Note: the PDK is modified. The flow below ran on IHP SG13G2 with a modified .lib file, in which the cells' delays, pin capacitances and power were randomly rescaled. The results are therefore not those of the original IHP SG13G2. The other PDK files (.lef, .gds, wire RC) are unchanged.

<file path="src/rtl/dot_prod_feeder.sv">
// Streams NUM_SV support vectors against one test vector into dot_prod, one pixel pair per clock,
// and returns each captured dot product on a valid/ready result port.
module dot_prod_feeder #(
    parameter int unsigned XLEN_PIXEL    = 8,
    parameter int unsigned NUM_OF_PIXELS = 30,
    parameter int unsigned NUM_SV        = 4,
    parameter int unsigned MAC_LAT       = 1,
    localparam int unsigned TAW = (NUM_OF_PIXELS > 1) ? $clog2(NUM_OF_PIXELS) : 1,
    localparam int unsigned SAW = (NUM_OF_PIXELS * NUM_SV > 1) ? $clog2(NUM_OF_PIXELS * NUM_SV) : 1,
    localparam int unsigned IW  = (NUM_SV > 1) ? $clog2(NUM_SV) : 1,
    localparam int unsigned RW  = 4 * XLEN_PIXEL
) (
    input  logic                  clk,
    input  logic                  rst,
    input  logic                  start,
    output logic                  busy,
    output logic                  done,
    output logic [TAW-1:0]        test_addr,
    output logic [SAW-1:0]        sv_addr,
    input  logic [XLEN_PIXEL-1:0] test_rdata,
    input  logic [XLEN_PIXEL-1:0] sv_rdata,
    output logic                  mac_clr,
    output logic [XLEN_PIXEL-1:0] x_test,
    output logic [XLEN_PIXEL-1:0] x_sv,
    input  logic [RW-1:0]         mac_out,
    output logic                  res_valid,
    input  logic                  res_ready,
    output logic [RW-1:0]         res_data,
    output logic [IW-1:0]         res_idx
);

    localparam int unsigned N         = NUM_OF_PIXELS;
    localparam int unsigned DRAIN_CYC = MAC_LAT + 2;
    localparam int unsigned CMAX      = (N > DRAIN_CYC) ? N : DRAIN_CYC;
    localparam int unsigned CW        = $clog2(CMAX + 1);

    typedef enum logic [2:0] {
        S_IDLE,
        S_CLR,
        S_STREAM,
        S_DRAIN,
        S_HOLD
    } state_t;

    state_t          state, state_nxt;
    logic [CW-1:0]   cnt;
    logic [IW-1:0]   sv_idx;
    logic [SAW-1:0]  sv_base;
    logic            rd_valid;
    logic            cnt_last;
    logic            xfer;
    logic            last_sv;

    assign xfer    = res_valid && res_ready;
    assign last_sv = (sv_idx == IW'(NUM_SV - 1));

    always_comb begin
        cnt_last = 1'b0;
        if (state == S_STREAM)
            cnt_last = (cnt == CW'(N - 1));
        else if (state == S_DRAIN)
            cnt_last = (cnt == CW'(DRAIN_CYC - 1));
    end

    always_ff @(posedge clk or posedge rst) begin
        if (rst)
            state <= S_IDLE;
        else
            state <= state_nxt;
    end

    // done marks the first IDLE cycle after a run; a start seen there is still ignored
    always_comb begin
        state_nxt = state;
        busy      = 1'b1;
        mac_clr   = 1'b1;
        case (state)
            S_IDLE: begin
                busy = 1'b0;
                if (start && !done)
                    state_nxt = S_CLR;
            end
            S_CLR:    state_nxt = S_STREAM;
            S_STREAM: begin
                mac_clr = 1'b0;
                if (cnt_last)
                    state_nxt = S_DRAIN;
            end
            S_DRAIN: begin
                mac_clr = 1'b0;
                if (cnt_last)
                    state_nxt = S_HOLD;
            end
            S_HOLD: begin
                if (xfer)
                    state_nxt = last_sv ? S_IDLE : S_CLR;
            end
            default: state_nxt = S_IDLE;
        endcase
    end

    always_ff @(posedge clk or posedge rst) begin
        if (rst) begin
            cnt <= '0;
        end else if ((state == S_STREAM) || (state == S_DRAIN)) begin
            cnt <= cnt_last ? '0 : cnt + CW'(1);
        end else begin
            cnt <= '0;
        end
    end

    // sv_base tracks sv_idx*N incrementally so no multiplier is needed
    always_ff @(posedge clk or posedge rst) begin
        if (rst) begin
            sv_idx  <= '0;
            sv_base <= '0;
        end else if (state == S_IDLE) begin
            sv_idx  <= '0;
            sv_base <= '0;
        end else if ((state == S_HOLD) && xfer) begin
            if (last_sv) begin
                sv_idx  <= '0;
                sv_base <= '0;
            end else begin
                sv_idx  <= sv_idx + IW'(1);
                sv_base <= sv_base + SAW'(N);
            end
        end
    end

    assign test_addr = (state == S_STREAM) ? TAW'(cnt) : '0;
    assign sv_addr   = (state == S_STREAM) ? sv_base + SAW'(cnt) : '0;

    // rd_valid flags the cycle in which the RAM returns a pair issued during STREAM
    always_ff @(posedge clk or posedge rst) begin
        if (rst) begin
            rd_valid <= 1'b0;
            x_test   <= '0;
            x_sv     <= '0;
        end else begin
            rd_valid <= (state == S_STREAM);
            x_test   <= rd_valid ? test_rdata : '0;
            x_sv     <= rd_valid ? sv_rdata : '0;
        end
    end

    always_ff @(posedge clk or posedge rst) begin
        if (rst) begin
            res_valid <= 1'b0;
            res_data  <= '0;
            res_idx   <= '0;
            done      <= 1'b0;
        end else begin
            done <= (state == S_HOLD) && xfer && last_sv;
            if ((state == S_DRAIN) && cnt_last) begin
                res_data  <= mac_out;
                res_idx   <= sv_idx;
                res_valid <= 1'b1;
            end else if ((state == S_HOLD) && xfer) begin
                res_valid <= 1'b0;
            end
        end
    end

endmodule

</file>
<file path="config.mk">
export PLATFORM = ihp-sg13g2
export DESIGN_NAME = dot_prod_feeder
export DESIGN_NICKNAME = d
export VERILOG_FILES = /design/src/rtl/dot_prod_feeder.sv
export SDC_FILE = /design/constraint.sdc
export NUM_CORES = 1
export LEC_CHECK = 0
export ABC_CLOCK_PERIOD_IN_PS = 3300
export BUFFER_PORTS_ARGS = -buffer_cell sg13g2_buf_2
export CAP_MARGIN = 30
export CELL_PAD_IN_SITES_DETAIL_PLACEMENT = 1
export CELL_PAD_IN_SITES_GLOBAL_PLACEMENT = 1
export CORE_ASPECT_RATIO = 0.9
export CORE_MARGIN = 20
export CORE_UTILIZATION = 37
export DETAILED_ROUTE_END_ITERATION = 7
export LIB_FILES = /design/modified/sg13g2_stdcell_typ_1p20V_25C.lib
export MAX_ROUTING_LAYER = Metal4
export PLACE_DENSITY_LB_ADDON = 0.1
export RECOVER_POWER = 100
export REMOVE_ABC_BUFFERS = 1
export SLEW_MARGIN = 20
export SYNTH_ARGS = -nofsm -noshare
export SYNTH_HDL_FRONTEND = slang
export SYNTH_SLANG_ARGS = --single-unit
export TNS_END_PERCENT = 1
</file>
<file path="constraint.sdc">
create_clock -name clk -period 3.3 [get_ports clk]
set_input_delay 0.825 -clock clk [delete_from_list [all_inputs] [get_ports clk]]
set_output_delay 0.825 -clock clk [all_outputs]
set_load 0.05 [all_outputs]
</file>
<file path="ihp-sg13g2_excerpts/config.mk">
# Excerpt of ihp-sg13g2/config.mk
# The design's config.mk overrides what is set with ?=.
export DONT_USE_CELLS += \
sg13g2_lgcp_1 \
sg13g2_sighold \
sg13g2_slgcp_1 \
sg13g2_dfrbp_2
export IO_PLACER_V ?= Metal2
export IO_PLACER_H ?= Metal3
export MIN_ROUTING_LAYER    ?= Metal2
export MAX_ROUTING_LAYER    ?= Metal5
</file>
<file path="ihp-sg13g2_excerpts/tech.lef">
# Excerpt of ihp-sg13g2/lef/sg13g2_tech.lef
LAYER Metal2
  TYPE ROUTING ;
  DIRECTION VERTICAL ;
  PITCH 0.48 ;
  WIDTH 0.20 ;
END Metal2
LAYER Metal3
  TYPE ROUTING ;
  DIRECTION HORIZONTAL ;
  PITCH 0.42 ;
  WIDTH 0.20 ;
END Metal3
LAYER Metal4
  TYPE ROUTING ;
  DIRECTION VERTICAL ;
  PITCH 0.48 ;
  WIDTH 0.20 ;
END Metal4
LAYER Metal5
  TYPE ROUTING ;
  DIRECTION HORIZONTAL ;
  PITCH 0.42 ;
  WIDTH 0.20 ;
END Metal5
# Excerpt of ihp-sg13g2/lef/sg13g2_stdcell.lef
SITE CoreSite
  CLASS CORE ;
  SIZE 0.48 BY 3.78 ;
END CoreSite
</file>
<file path="ihp-sg13g2_excerpts/setRC.tcl">
# Excerpt of ihp-sg13g2/setRC.tcl
# kohm/um and pF/um, for estimates until the routed wires are extracted.
set_layer_rc -layer Metal2 -resistance 2.53519E-03 -capacitance 1.69121E-04
set_layer_rc -layer Metal3 -resistance 1.54329E-03 -capacitance 1.82832E-04
set_layer_rc -layer Metal4 -resistance 6.31424E-04 -capacitance 1.66454E-04
set_layer_rc -layer Metal5 -resistance 6.84051E-04 -capacitance 8.57431E-05
set_wire_rc -signal -resistance 2.07259E-03 -capacitance 1.73072E-04
set_wire_rc -clock -resistance 2.48603E-03 -capacitance 1.44812E-04
</file>
<file path="ihp-sg13g2_excerpts/modified/cells.lib">
/* Modified .lib (not the original IHP SG13G2 values) */
/* Excerpt of the modified library that the flow read. It holds, for a selection of cell families,
   the type with the most total area after synthesis of run 1. Some cells of the worst setup path
   after layout of run 1 are included. Delay tables are given for some arcs of that path, cut to the
   rows and columns near its slews and loads. Where several tables fit an arc's edges, the slowest
   sets its delay; tables that set no delay on this path are left out. Further tables are examples,
   with their first few index points only. Other cells, attributes and tables are omitted. */
/* /design/modified/sg13g2_stdcell_typ_1p20V_25C.lib (modified) */
library (sg13g2_stdcell_typ_1p20V_25C) {
  delay_model : table_lookup;
  capacitive_load_unit (1,pf);
  leakage_power_unit : "1pW";
  time_unit : "1ns";
  voltage_unit : "1V";
  input_threshold_pct_fall : 50;
  input_threshold_pct_rise : 50;
  nom_voltage : 1.2;
  output_threshold_pct_fall : 50;
  output_threshold_pct_rise : 50;
  slew_lower_threshold_pct_fall : 20;
  slew_lower_threshold_pct_rise : 20;
  slew_upper_threshold_pct_fall : 80;
  slew_upper_threshold_pct_rise : 80;
  power_lut_template (POWER_7x7ds1) {
    variable_1 : input_transition_time;
    variable_2 : total_output_net_capacitance;
  }
  lu_table_template (TIMING_DELAY_7x7ds1) {
    variable_1 : input_net_transition;
    variable_2 : total_output_net_capacitance;
  }
  power_lut_template (passive_POWER_7x1ds1) {
    variable_1 : input_transition_time;
  }
  cell (sg13g2_a21oi_1) {
    area : 9.072;
    cell_leakage_power : 107.608;
    pin (Y) {
      direction : "output";
      function : "!((A1*A2)+B1)";
    }
    pin (A1) {
      direction : "input";
      capacitance : 0.00244128;
    }
    pin (A2) {
      direction : "input";
      capacitance : 0.00247009;
    }
    pin (B1) {
      direction : "input";
      capacitance : 0.00233141;
    }
  }
  cell (sg13g2_a221oi_1) {
    area : 14.5152;
    pin (Y) {
      direction : "output";
      function : "!((A1*A2)+(B1*B2)+C1)";
      timing () {
        related_pin : "A2";
        timing_sense : negative_unate;
        timing_type : combinational;
        when : "(A1 * B1 * !B2 * !C1)";
        cell_rise (TIMING_DELAY_7x7ds1) {
          index_1 ("0.0186, 0.0966, 0.174, 0.3294");
          index_2 ("0.001, 0.0234, 0.039");
          values ( \
            "0.217076, 0.582451, 0.833581", \
            "0.272465, 0.640139, 0.891649", \
            "0.310093, 0.682996, 0.934907", \
            "0.366415, 0.760436, 1.0153" \
          );
        }
      }
    }
    pin (A1) {
      direction : "input";
      capacitance : 0.00240291;
    }
    pin (A2) {
      direction : "input";
      capacitance : 0.002432;
    }
    pin (B1) {
      direction : "input";
      capacitance : 0.00236887;
    }
    pin (B2) {
      direction : "input";
      capacitance : 0.00244668;
    }
    pin (C1) {
      direction : "input";
      capacitance : 0.00231328;
    }
  }
  cell (sg13g2_and2_1) {
    area : 9.072;
    cell_leakage_power : 144.491;
    pin (X) {
      direction : "output";
      function : "(A*B)";
      timing () {
        related_pin : "A";
        timing_sense : positive_unate;
        timing_type : combinational;
        cell_fall (TIMING_DELAY_7x7ds1) {
          index_1 ("0.174, 0.3294");
          index_2 ("0.001, 0.0234");
          values ( \
            "0.195101, 0.29879", \
            "0.24669, 0.356819" \
          );
        }
      }
      internal_power () {
        related_pin : "B";
        rise_power (POWER_7x7ds1) {
          index_1 ("0.0186, 0.0966");
          index_2 ("0.001, 0.0234");
          values ( \
            "0.00603917, 0.00635022", \
            "0.00584864, 0.00612708" \
          );
        }
      }
    }
    pin (A) {
      direction : "input";
      capacitance : 0.00282224;
    }
    pin (B) {
      direction : "input";
      capacitance : 0.00281509;
    }
  }
  cell (sg13g2_buf_1) {
    area : 7.2576;
    pin (X) {
      direction : "output";
      function : "A";
      timing () {
        related_pin : "A";
        timing_sense : positive_unate;
        timing_type : combinational;
        cell_fall (TIMING_DELAY_7x7ds1) {
          index_1 ("0.0186, 0.0966");
          index_2 ("0.039, 0.0648");
          values ( \
            "0.144202, 0.20217", \
            "0.178856, 0.23687" \
          );
        }
      }
    }
    pin (A) {
      direction : "input";
      capacitance : 0.00174281;
    }
  }
  cell (sg13g2_buf_16) {
    area : 45.36;
    cell_leakage_power : 1399.24;
    pin (X) {
      direction : "output";
      function : "A";
    }
    pin (A) {
      direction : "input";
      capacitance : 0.0131284;
    }
  }
  cell (sg13g2_dfrbpq_1) {
    area : 48.9888;
    cell_leakage_power : 382.887;
    pin (Q) {
      direction : "output";
      function : "IQ";
      timing () {
        related_pin : "CLK";
        timing_sense : non_unate;
        timing_type : rising_edge;
        cell_fall (TIMING_DELAY_7x7ds1) {
          index_1 ("0.0186, 0.0966, 0.174");
          index_2 ("0.039, 0.0648");
          values ( \
            "0.372908, 0.460314", \
            "0.430853, 0.518213", \
            "0.469433, 0.556765" \
          );
        }
      }
    }
    pin (CLK) {
      direction : "input";
      capacitance : 0.00301895;
      internal_power () {
        rise_power (passive_POWER_7x1ds1) {
          index_1 ("0.0186, 0.0966, 0.174");
          values ( \
            "0.00972118, 0.00938124, 0.00940447" \
          );
        }
      }
    }
    pin (D) {
      direction : "input";
      capacitance : 0.00154739;
    }
    pin (RESET_B) {
      direction : "input";
      capacitance : 0.00554446;
    }
    ff (IQ,IQN) {
      clear : "RESET_B'";
      clocked_on : "CLK";
      next_state : "D";
    }
  }
  cell (sg13g2_inv_1) {
    area : 5.4432;
    cell_leakage_power : 84.4243;
    pin (Y) {
      direction : "output";
      function : "!(A)";
      timing () {
        related_pin : "A";
        timing_sense : negative_unate;
        timing_type : combinational;
        cell_rise (TIMING_DELAY_7x7ds1) {
          index_1 ("0.0186, 0.0966");
          index_2 ("0.001, 0.0234, 0.039");
          values ( \
            "0.0308471, 0.127345, 0.192206", \
            "0.0597501, 0.191068, 0.258513" \
          );
        }
      }
    }
    pin (A) {
      direction : "input";
      capacitance : 0.00321154;
    }
  }
  cell (sg13g2_mux2_1) {
    area : 18.144;
    cell_leakage_power : 354.728;
    pin (X) {
      direction : "output";
      function : "(!S*A0)+(S*A1)";
      timing () {
        related_pin : "S";
        timing_sense : negative_unate;
        timing_type : combinational;
        when : "(A0 * !A1)";
        cell_fall (TIMING_DELAY_7x7ds1) {
          index_1 ("0.0186, 0.0966, 0.174");
          index_2 ("0.001, 0.0234");
          values ( \
            "0.217613, 0.321354", \
            "0.270027, 0.373655", \
            "0.303428, 0.40687" \
          );
        }
      }
      internal_power () {
        related_pin : "S";
        rise_power (POWER_7x7ds1) {
          index_1 ("0.0186, 0.0966, 0.174");
          index_2 ("0.001, 0.0234");
          values ( \
            "0.00717065, 0.00747132", \
            "0.00709849, 0.00738392", \
            "0.00707384, 0.00730334" \
          );
        }
      }
    }
    pin (A0) {
      direction : "input";
      capacitance : 0.00228005;
    }
    pin (A1) {
      direction : "input";
      capacitance : 0.00236538;
    }
    pin (S) {
      direction : "input";
      capacitance : 0.00414125;
    }
  }
  cell (sg13g2_nand2_1) {
    area : 7.2576;
    cell_leakage_power : 84.4954;
    pin (Y) {
      direction : "output";
      function : "!(A*B)";
      timing () {
        related_pin : "A";
        timing_sense : negative_unate;
        timing_type : combinational;
        cell_rise (TIMING_DELAY_7x7ds1) {
          index_1 ("0.0186, 0.0966, 0.174");
          index_2 ("0.001, 0.0234, 0.039");
          values ( \
            "0.0354401, 0.135502, 0.20295", \
            "0.0681807, 0.20204, 0.271894", \
            "0.0845197, 0.25476, 0.332957" \
          );
        }
      }
    }
    pin (A) {
      direction : "input";
      capacitance : 0.00303023;
    }
    pin (B) {
      direction : "input";
      capacitance : 0.00312703;
    }
  }
  cell (sg13g2_nor2_1) {
    area : 7.2576;
    cell_leakage_power : 63.8511;
    pin (Y) {
      direction : "output";
      function : "!(A+B)";
      timing () {
        related_pin : "A";
        timing_sense : negative_unate;
        timing_type : combinational;
        cell_rise (TIMING_DELAY_7x7ds1) {
          index_1 ("0.0186, 0.0966, 0.174");
          index_2 ("0.001, 0.0234, 0.039");
          values ( \
            "0.0427869, 0.176375, 0.26795", \
            "0.0669228, 0.208121, 0.300003", \
            "0.0800374, 0.23582, 0.328875" \
          );
        }
      }
    }
    pin (A) {
      direction : "input";
      capacitance : 0.00270621;
    }
    pin (B) {
      direction : "input";
      capacitance : 0.00259796;
    }
  }
  cell (sg13g2_o21ai_1) {
    area : 9.072;
    cell_leakage_power : 119.042;
    pin (Y) {
      direction : "output";
      function : "!((A1+A2)*B1)";
      timing () {
        related_pin : "A1";
        timing_sense : negative_unate;
        timing_type : combinational;
        cell_rise (TIMING_DELAY_7x7ds1) {
          index_1 ("0.0186, 0.0966");
          index_2 ("0.001, 0.0234");
          values ( \
            "0.106946, 0.357803", \
            "0.152557, 0.409651" \
          );
        }
      }
    }
    pin (A1) {
      direction : "input";
      capacitance : 0.00262981;
    }
    pin (A2) {
      direction : "input";
      capacitance : 0.00260567;
    }
    pin (B1) {
      direction : "input";
      capacitance : 0.00250351;
    }
  }
  cell (sg13g2_or2_1) {
    area : 9.072;
    cell_leakage_power : 130.98;
    pin (X) {
      direction : "output";
      function : "(A+B)";
    }
    pin (A) {
      direction : "input";
      capacitance : 0.00190094;
    }
    pin (B) {
      direction : "input";
      capacitance : 0.00176878;
    }
  }
  cell (sg13g2_or4_1) {
    area : 14.5152;
    pin (X) {
      direction : "output";
      function : "(A+B+C+D)";
      timing () {
        related_pin : "C";
        timing_sense : positive_unate;
        timing_type : combinational;
        cell_rise (TIMING_DELAY_7x7ds1) {
          index_1 ("0.0966, 0.174, 0.3294");
          index_2 ("0.001, 0.0234");
          values ( \
            "0.104824, 0.173909", \
            "0.131532, 0.201917", \
            "0.169978, 0.243329" \
          );
        }
      }
    }
    pin (A) {
      direction : "input";
      capacitance : 0.00199264;
    }
    pin (B) {
      direction : "input";
      capacitance : 0.00192281;
    }
    pin (C) {
      direction : "input";
      capacitance : 0.00189758;
    }
    pin (D) {
      direction : "input";
      capacitance : 0.00183436;
    }
  }
  cell (sg13g2_xnor2_1) {
    area : 14.5152;
    cell_leakage_power : 260.988;
    pin (Y) {
      direction : "output";
      function : "!(A^B)";
      timing () {
        related_pin : "A";
        timing_sense : non_unate;
        timing_type : combinational;
        cell_rise (TIMING_DELAY_7x7ds1) {
          index_1 ("0.0186, 0.0966");
          index_2 ("0.001, 0.0234, 0.039");
          values ( \
            "0.0745227, 0.255389, 0.378595", \
            "0.112255, 0.299459, 0.423164" \
          );
        }
      }
    }
    pin (A) {
      direction : "input";
      capacitance : 0.00545314;
    }
    pin (B) {
      direction : "input";
      capacitance : 0.00493566;
    }
  }
}
</file>
# results with the modified .lib
# == Yosys cells after proc, flatten, opt, wreduce, memory -nomap -nowiden ==
# Cells that the tools add are included.
# op_classes
addsub,4
n_eq_ne,11
n_mux,24
reduce_logical,12
# ops
op,count
$mux W7,4
$mux W8,2
$mux W5,3
$pmux W3 S5,1
$mux W3,4
$ne A2 B2 Y1 const B,4
$add A7 B5 Y7,1
$add A7 B5 Y7 const B,1
$mux W1,7
$eq A3 B2 Y1 const B,2
$mux W2,3
$add A5 B1 Y5 const B,1
$eq A5 B2 Y1 const B,1
$eq A5 B5 Y1 const B,1
$logic_and A1 B1 Y1,5
$reduce_and A4 Y1,1
$reduce_bool A2 Y1,2
$eq A3 B1 Y1 const B,1
$eq A3 B3 Y1 const B,1
$logic_not A3 Y1,1
$add A2 B1 Y2 const B,1
$eq A2 B2 Y1 const B,1
$reduce_or A2 Y1,1
$logic_not A1 Y1,1
$logic_or A1 B1 Y1,1
# totals
regBits,70
wordCells,62

# == Longest topological paths before layout ==
# Gate-level depths: netlist of run 1.
# depth
depth_word,5
depth_mapped,7

# == Worst setup path before layout of run 1 ==
# OpenSTA, ideal clock, no wires.
# synth_timing
path_type,reg2out
start,register state[2]
end,output port test_addr[0]
t_arrival_ns,1.815
slack_ns,0.660
path_stages_with_launch,7
path_buffers,2
cell_sequence,dfrbpq_1 > buf_4 > nand2b_1 > or2_1 > inv_1 > and2_1 > buf_1
# synth_between
elab_chain_cells,2
# synth_lines
element,line_no,source
from (decl),45,"state_t state, state_nxt;"
from (signal assigned),69,state <= state_nxt;
$eq A3 B2 Y1,131,assign test_addr = (state == S_STREAM) ? TAW'(cnt) : '0;
$mux W5,131,
to (decl),18,"output logic [TAW-1:0] test_addr,"
# No other way between the ends.

# == Worst setup path after layout of run 1 ==
# layout_timing
start,register sv_base[1]
end,output port sv_addr[6]
# layout_between
elab_chain_cells,2
# layout_lines
element,line_no,source
from (decl),48,logic [SAW-1:0] sv_base;
from (signal assigned),126,sv_base <= sv_base + SAW'(N);
$add A7 B5 Y7,132,assign sv_addr = (state == S_STREAM) ? sv_base + SAW'(cnt) : '0;
$mux W7,132,
to (decl),19,"output logic [SAW-1:0] sv_addr,"
# No other way between the ends.

# == The excerpt's cells in the synthesized netlist of run 1 ==
# synth_cells_by_type
lib_cell,count,total_area_um2
dfrbpq_1,69,3380.2
mux2_1,38,689.5
and2_1,25,226.8
nor2_1,21,152.4
xnor2_1,7,101.6
or2_1,11,99.8
buf_16,2,90.7
a21oi_1,8,72.6
o21ai_1,8,72.6
nand2_1,9,65.3
a221oi_1,3,43.5
inv_1,8,43.5
or4_1,3,43.5
buf_1,4,29.0
types not in the excerpt (15),42,493.5
all cells,258,5604.6

# == Worst setup path after layout of run 1, arc by arc ==
# With extracted wires. A load is pins plus wire; the timer also models wire resistance, so a delay can differ from the table's value at that load.
# layout_path_start
path_type,reg2out
launch_clock_arrival_ns,0.3034
# layout_path_arcs
lib_cell,pins,edges,input_wire_delay_ns,input_transition_ns,load_pF,cell_delay_ns
dfrbpq_1,CLK -> Q,rise -> fall,0.0000,0.0359,0.0390,0.3854
and2_1,A -> X,fall -> fall,0.0005,0.1903,0.0142,0.2622
a221oi_1,A2 -> Y,fall -> rise,0.0001,0.0994,0.0075,0.3808
or4_1,C -> X,rise -> rise,0.0000,0.2989,0.0058,0.1781
mux2_1,S -> X,rise -> fall,0.0001,0.0431,0.0051,0.2528
buf_1,A -> X,fall -> fall,0.0001,0.0632,0.0520,0.1927
# layout_path_end
t_arrival_ns,1.9567
required_time_ns,2.4750
slack_ns,0.5183

# results with the modified .lib
==> flow_summary.toml, run 1 <==
[status]
status = "finished with violations"
violations = "max-fanout violations"

[clocking]
holdBufCountCts = 0
cts_resized = 0
cts_max_path_buffers = 2
insertion_delay_ns = 0.30
cts_buffers = 17
clkTransAtPathRegs_ns = 0.04
clockRootBuffer = "buf_4"
cts_sinks = 69
postCtsSetupBuffers = 0
cts_tree = "built"
htreeDepth = 4

[timing]
worstMarginPinSlew_ns = 0.5823
relSlewSlack_pct = 76.78
finalSetupTns_ns = 0
fmax_mhz = 359.5
drv_fanout = 1
slew_violations = 0
final.min_clock_period_ns = 2.782
rsz0062_at_grt = "no"
fin_skew_ns = 0.008266
setup_viol = 0
period_share_pct = 84.30
hold_violations = 0

[drt]
vias = 2184
drt-pass1-iter-count = 5
ant_nets = 0
drt_iter0_drc = 90
highest_layer = "Metal4"
drt_wl_total_mm = 11.60
metal3_length_mm = 5.371
routedWlPerCell_microns = 28.44
post-route-drc-count = 0
vias_per_cell = 5.353
dr_wl_metal4_microns = 11
drt-metal2-wl_mm = 6.218

[synth]
ys_warn_count = 1
ys_seq_elements = 69
seq_area_frac_synth_pct = 60.31
syn_area_per_cell_sq_um = 21.72
syn_area_sq_um = 5605
netlist_instances = 258
synthMuxAreaShare_pct = 12.30
synth_xor_area_share_pct = 3.367
yosys.area_share.simple_pct = 14.05
synth_comb_area_leader = "simple AND/OR/NAND/NOR gates"
synth_cell_types = 29
synth_compound_area_share_pct = 4.014

[power]
pwr_density_cell_nw_per_um2 = 465.7
p_int_mw = 1.979
p_clk_share_pct = 15.8
peakVddDrop_v = 0.004726
p_switching_mw = 1.223
p_seq_share_pct = 47.8
p_leak_nw = 465.0
p_comb_share_pct = 36.4
p_sw_share_pct = 38.18

[setup_path]
cp.arrival_ns = 1.96
cp_cell_sequence = "and2_1 > a221oi_1 > or4_1 > mux2_1 > buf_1"
rrSetupSlack_ns = 1.50
r2r_start = "cnt[3]$_DFF_PP0_"
cp_top_family = "simple AND/OR/NAND/NOR gates"
start_kind = "register"
crit_end = "sv_addr[6]"
slowest_delay_ns = 0.39
required_ns = 2.47
reg2reg_depth = 4
cp.depth = 5
cp-startpoint = "sv_base[1]$_DFFE_PP0P_"
crit_slowest_cell = "dfrbpq_1"
cp_num_buf_inv = 1
rr_endpoint = "state[0]$_DFFE_PP0P_"
cp-end-kind = "output port"
cp_max_fo = 7
crit_type = "register to output port"

[hold_path]
holdPathStages = 1
hp-class = "register to register"

[layout]
final_cell_mix = "buf_1 (91), dfrbpq_1 (69), buf_2 (49)"
final_nets = 451
layoutNonFillerInstCount = 408
layout-drive-gt1-share_pct = 16.67
n_antenna_cell = 0
final_common_cell = "buf_1"
fill_cells = 986
areaGrowthSynthToFinish_pct = 22.66

[floorplanning]
io_pins = 118
fp-row-count = 30
core_sq_um = 14640
die_height_microns = 156.8
start_util_pct = 38.28
die_w_microns = 169.7
dieArea_sq_um = 26610
taps = 0

[flow_run]
max-cap-violations = 0

[place]
globalplace.congestion = 0.6696
place.detailed.hpwl_mm = 9.280
placed_cells = 380
port_buffers = 117

[global_routing]
grt_antenna_before_repair = 0
grt_max_degree = 17
grt_pass1_wl_mm = 17.73
grtUsageTotal_pct = 8.602
grt-ovfl-total = 0
grt_pass1_vias = 2518
[layout make-up]
type | count | area, sq um | area share (%)
repair buffers | 140 | 1105 | 16.07
multi-input cells | 162 | 1887 | 27.45
inverters | 9 | 50.80 | 0.7390
clock buffers | 17 | 391.9 | 5.701
flip-flops and latches | 69 | 3380 | 49.17
clock inverters | 11 | 59.88 | 0.8709
[logic make-up after synthesis]
kind of cell           after synthesis
flip-flops                          69
AND/OR/NAND/NOR                     89
buffers and inverters               27
multiplexers                        38
XOR/XNOR                            13
AO/OA/AOI/OAI                       22
[power groups by stage]
stage | registers (mW) | logic [mW] | clock network [mW]
after floorplan | 1.97 | 0.466 | 0
after global placement | 1.54 | 1.24 | 0
after detailed placement | 1.55 | 1.24 | 0
after CTS | 1.54 | 1.24 | 0.522
after global routing | 1.56 | 1.26 | 0.554
final | 1.53 | 1.16 | 0.507
[how the worst min path moves through the flow]
stage / startpoint / to / slack (ns)
2_1_floorplan: cnt[0]$_DFF_PP0_ / cnt[0]$_DFF_PP0_ / 0.43
3_3_place_gp: cnt[0]$_DFF_PP0_ / cnt[0]$_DFF_PP0_ / 0.47
3_5_place_dp: cnt[0]$_DFF_PP0_ / cnt[0]$_DFF_PP0_ / 0.48
4_1_cts: cnt[0]$_DFF_PP0_ / cnt[0]$_DFF_PP0_ / 0.50
5_1_grt: res_data[26]$_DFFE_PP0P_ / res_data[26]$_DFFE_PP0P_ / 0.52
6_report: cnt[0]$_DFF_PP0_ / cnt[0]$_DFF_PP0_ / 0.48
[state kept, by name, summed over array words and instances (netlist names)]
register and flops:
cnt 5, done 1, rd_valid 1, res_data 32, res_idx 2, res_valid 1
state 3, sv_base 6, sv_idx 2, x_sv 8, x_test 8
[synth_stat cells (all sizes together)]
cell / n / area share, %
nor3: 5 / 0.94
a21oi: 8 / 1.3
or2: 11 / 1.8
or4: 3 / 0.78
dfrbpq: 69 / 60
and2: 25 / 4.0
nand2: 10 / 1.4
nor2: 21 / 2.7
mux2: 38 / 12
nand2b: 4 / 0.65
nor2b: 1 / 0.16
a21o: 2 / 0.45
nand3: 5 / 0.81
or3: 1 / 0.23
a221oi: 3 / 0.78
xnor2: 7 / 1.8
nand4: 3 / 0.58
inv: 9 / 0.91
a22oi: 1 / 0.19
o21ai: 8 / 1.3
xor2: 6 / 1.6
buf: 18 / 5.1
[metrics by stage]
step / instance area (sq um) / utilization [%] / hold slack, ns / setup slack (ns) / power [mW]
2_1_floorplan: 5322 / - / 0.4269 / 0.03702 / 2.432
3_3_place_gp: 6550 / 44.73 / 0.4735 / 0.9556 / 2.772
3_5_place_dp: 6550 / 44.73 / 0.4845 / 0.9156 / 2.788
4_1_cts: 7002 / 47.82 / 0.4961 / 0.5560 / 3.308
5_1_grt: 6875 / 46.95 / 0.5179 / 0.2844 / 3.382
6_report: 6875 / 46.95 / 0.4829 / 0.5183 / 3.202
[layer usage]
layer / vias to the layer above / GRT usage (%)
Metal1: 1206 / -
Metal2: 973 / 15.63
Metal3: 5 / 9.773
Metal4: 0 / 0
Metal5: - / -
(Power assumes the default switching activity.)
==> run 2: changes to the inputs <==
ABC_CLOCK_PERIOD_IN_PS = 2300   (was 3300)
clock period = 2.3 ns   (was 3.3 ns; I/O delays follow)
# results with the modified .lib
==> run 2 against run 1 <==
The run still ends with max-fanout violations unresolved. Via count grew 3.3%. Largest power group unchanged. Utilization increased by 1.4 points. Critical endpoint unchanged. Wire length increased by 3.2%. Largest cell class unchanged. Die area stayed put. Clock power rose by 42%. Total power grew 46%. Worst setup slack worse by 0.48 ns. Non-clock buffer count increased by 14. Combinational power is 52% higher. Register-to-register slack worse by 0.96 ns. Global-route usage grew 0.063 points.
==> flow_summary.toml, run 2 (same netlist as run 1, synthesis figures left out) <==
[power]
p_switching_mw = 1.772
p_comb_share_pct = 37.6
p_clk_share_pct = 15.4
p_leak_nw = 453.6
p_sw_share_pct = 37.91
pwr_density_cell_nw_per_um2 = 659.8
peakVddDrop_v = 0.007551
total_power_mw = 4.676
p_seq_share_pct = 46.9
p_int_mw = 2.903

[global_routing]
grt_max_degree = 17
grtUsageTotal_pct = 8.665
grt_pass1_vias = 2572
grt-ovfl-total = 0
grt_antenna_before_repair = 0
grt_pass1_wl_mm = 17.96

[setup_path]
required_ns = 1.73
cp_cell_sequence = "and2_2 > a221oi_1 > or4_1 > mux2_1 > buf_4"
cp_num_buf_inv = 1
cp_top_family = "simple AND/OR/NAND/NOR gates"
cp_max_fo = 4
crit_slowest_cell = "a221oi_1"
crit_type = "register to output port"
cp.arrival_ns = 1.69
start_kind = "register"
slowest_delay_ns = 0.35
cp-end-kind = "output port"

[clocking]
insertion_delay_ns = 0.30
cts_sinks = 69
holdBufCountCts = 0
htreeDepth = 4
cts_tree = "built"
cts_buffers = 17
clockRootBuffer = "buf_4"
cts_max_path_buffers = 2
clkTransAtPathRegs_ns = 0.03

[place]
place.detailed.hpwl_mm = 9.407
globalplace.congestion = 0.6712
placed_area_sq_um = 6572
port_buffers = 117

[timing]
worstMarginPinSlew_ns = 0.4701
slew_violations = 0
fmax_mhz = 442.1
hold_violations = 0
final.min_clock_period_ns = 2.262
rsz0062_at_grt = "yes"
fin_skew_ns = 0.003738
setup_viol = 0
relSlewSlack_pct = 81.25
period_share_pct = 98.35
drv_fanout = 1

[layout]
n_antenna_cell = 0
largest_reg_flops = 32
final_cell_mix = "buf_1 (88), dfrbpq_1 (62), buf_2 (62)"
layout-drive-gt1-share_pct = 23.22
regMostFlops = "res_data"
areaGrowthSynthToFinish_pct = 26.45
final_nets = 465
finalInstanceArea_sq_um = 7087
reg_top3 = "res_data (32), x_sv (8), x_test (8)"
final_common_cell = "buf_1"

[hold_path]
hp-class = "register to register"

[drt]
highest_layer = "Metal4"
vias = 2256
drt_wl_total_mm = 11.98
vias_per_cell = 5.346
ant_nets = 0
dr_wl_metal4_microns = 19
drt-metal2-wl_mm = 6.463
post-route-drc-count = 0
drt-pass1-iter-count = 4
metal3_length_mm = 5.493
routedWlPerCell_microns = 28.38
drt_iter0_drc = 65

[floorplanning]
start_util_pct = 38.28
die_height_microns = 156.8
dieArea_sq_um = 26610
core_sq_um = 14640
taps = 0
fp-row-count = 30
die_w_microns = 169.7
io_pins = 118

[flow_run]
max-cap-violations = 0

[status]
violations = "max-fanout violations"
status = "finished with violations"
## run 2: cell count changes in the layout (fill, tap and decap cells not counted), sizes merged
cell	change
buf	+14
## run 2: layout make-up
class | instances | area, sq um
fillers | 984 | 7555
flip-flops and latches | 69 | 3393
multi-input cells | 162 | 1903
repair buffers | 154 | 1286
clock buffers | 17 | 391.9
clock inverters | 11 | 59.88
inverters | 9 | 52.62
## run 2: final timing paths
kind | start | to | slack, ns | depth (start not counted)
setup / recovery | cnt[1]$_DFF_PP0_ | sv_addr[6] | 0.04 | 5
hold / removal | cnt[0]$_DFF_PP0_ | cnt[0]$_DFF_PP0_ | 0.48 | 1
setup reg to reg | sv_base[4]$_DFFE_PP0P_ | sv_base[6]$_DFFE_PP0P_ | 0.54 | 4
hold reg to reg | cnt[0]$_DFF_PP0_ | cnt[0]$_DFF_PP0_ | 0.48 | 1
max in group asynchronous | rst | res_data[13]$_DFFE_PP0P_ | 1.01 | 4
min in group asynchronous | rst | res_data[24]$_DFFE_PP0P_ | 0.72 | 2
## run 2: metrics by stage
| stage | util (%) | instances | setup WS [ns] | hold slack [ns] | setup TNS (ns) |
|---|---|---|---|---|---|
| after CTS | 48.35 | 416 | 0.02789 | 0.4810 | 0 |
| after detailed placement | 44.88 | 383 | 0.1277 | 0.4660 | 0 |
| after floorplan | - | 240 | -0.7130 | 0.4269 | -49.77 |
| after global routing | 48.40 | 422 | -0.09091 | 0.4636 | -0.3085 |
| after global placement | 44.88 | 383 | 0.2256 | 0.4657 | 0 |
| final | 48.40 | 422 | 0.03798 | 0.4759 | 0 |
## run 2: what timing repair did
action | 4_1_cts | 5_1_grt
endpoints found under the setup margin | 5 | 5
endpoints found under the hold margin | 0 | 0
resized for setup | 9 | 11
setup buffers | 5 | 6
pin swaps | 5 | 4
## run 2: power groups by stage
stage,combinational [mW],clock (mW),sequential [mW]
floorplan,0.668,0,2.82
finish,1.76,0.721,2.19
global placement,1.78,0,2.20
CTS,1.82,0.743,2.20
global route,1.91,0.793,2.24
detailed placement,1.79,0,2.21
## run 2: routing by layer
layer / track usage [%] / up-vias
Metal2: 15.26 / 1025
Metal4: 0 / 0
Metal1: - / 1229
Metal5: - / -
Metal3: 10.21 / 2
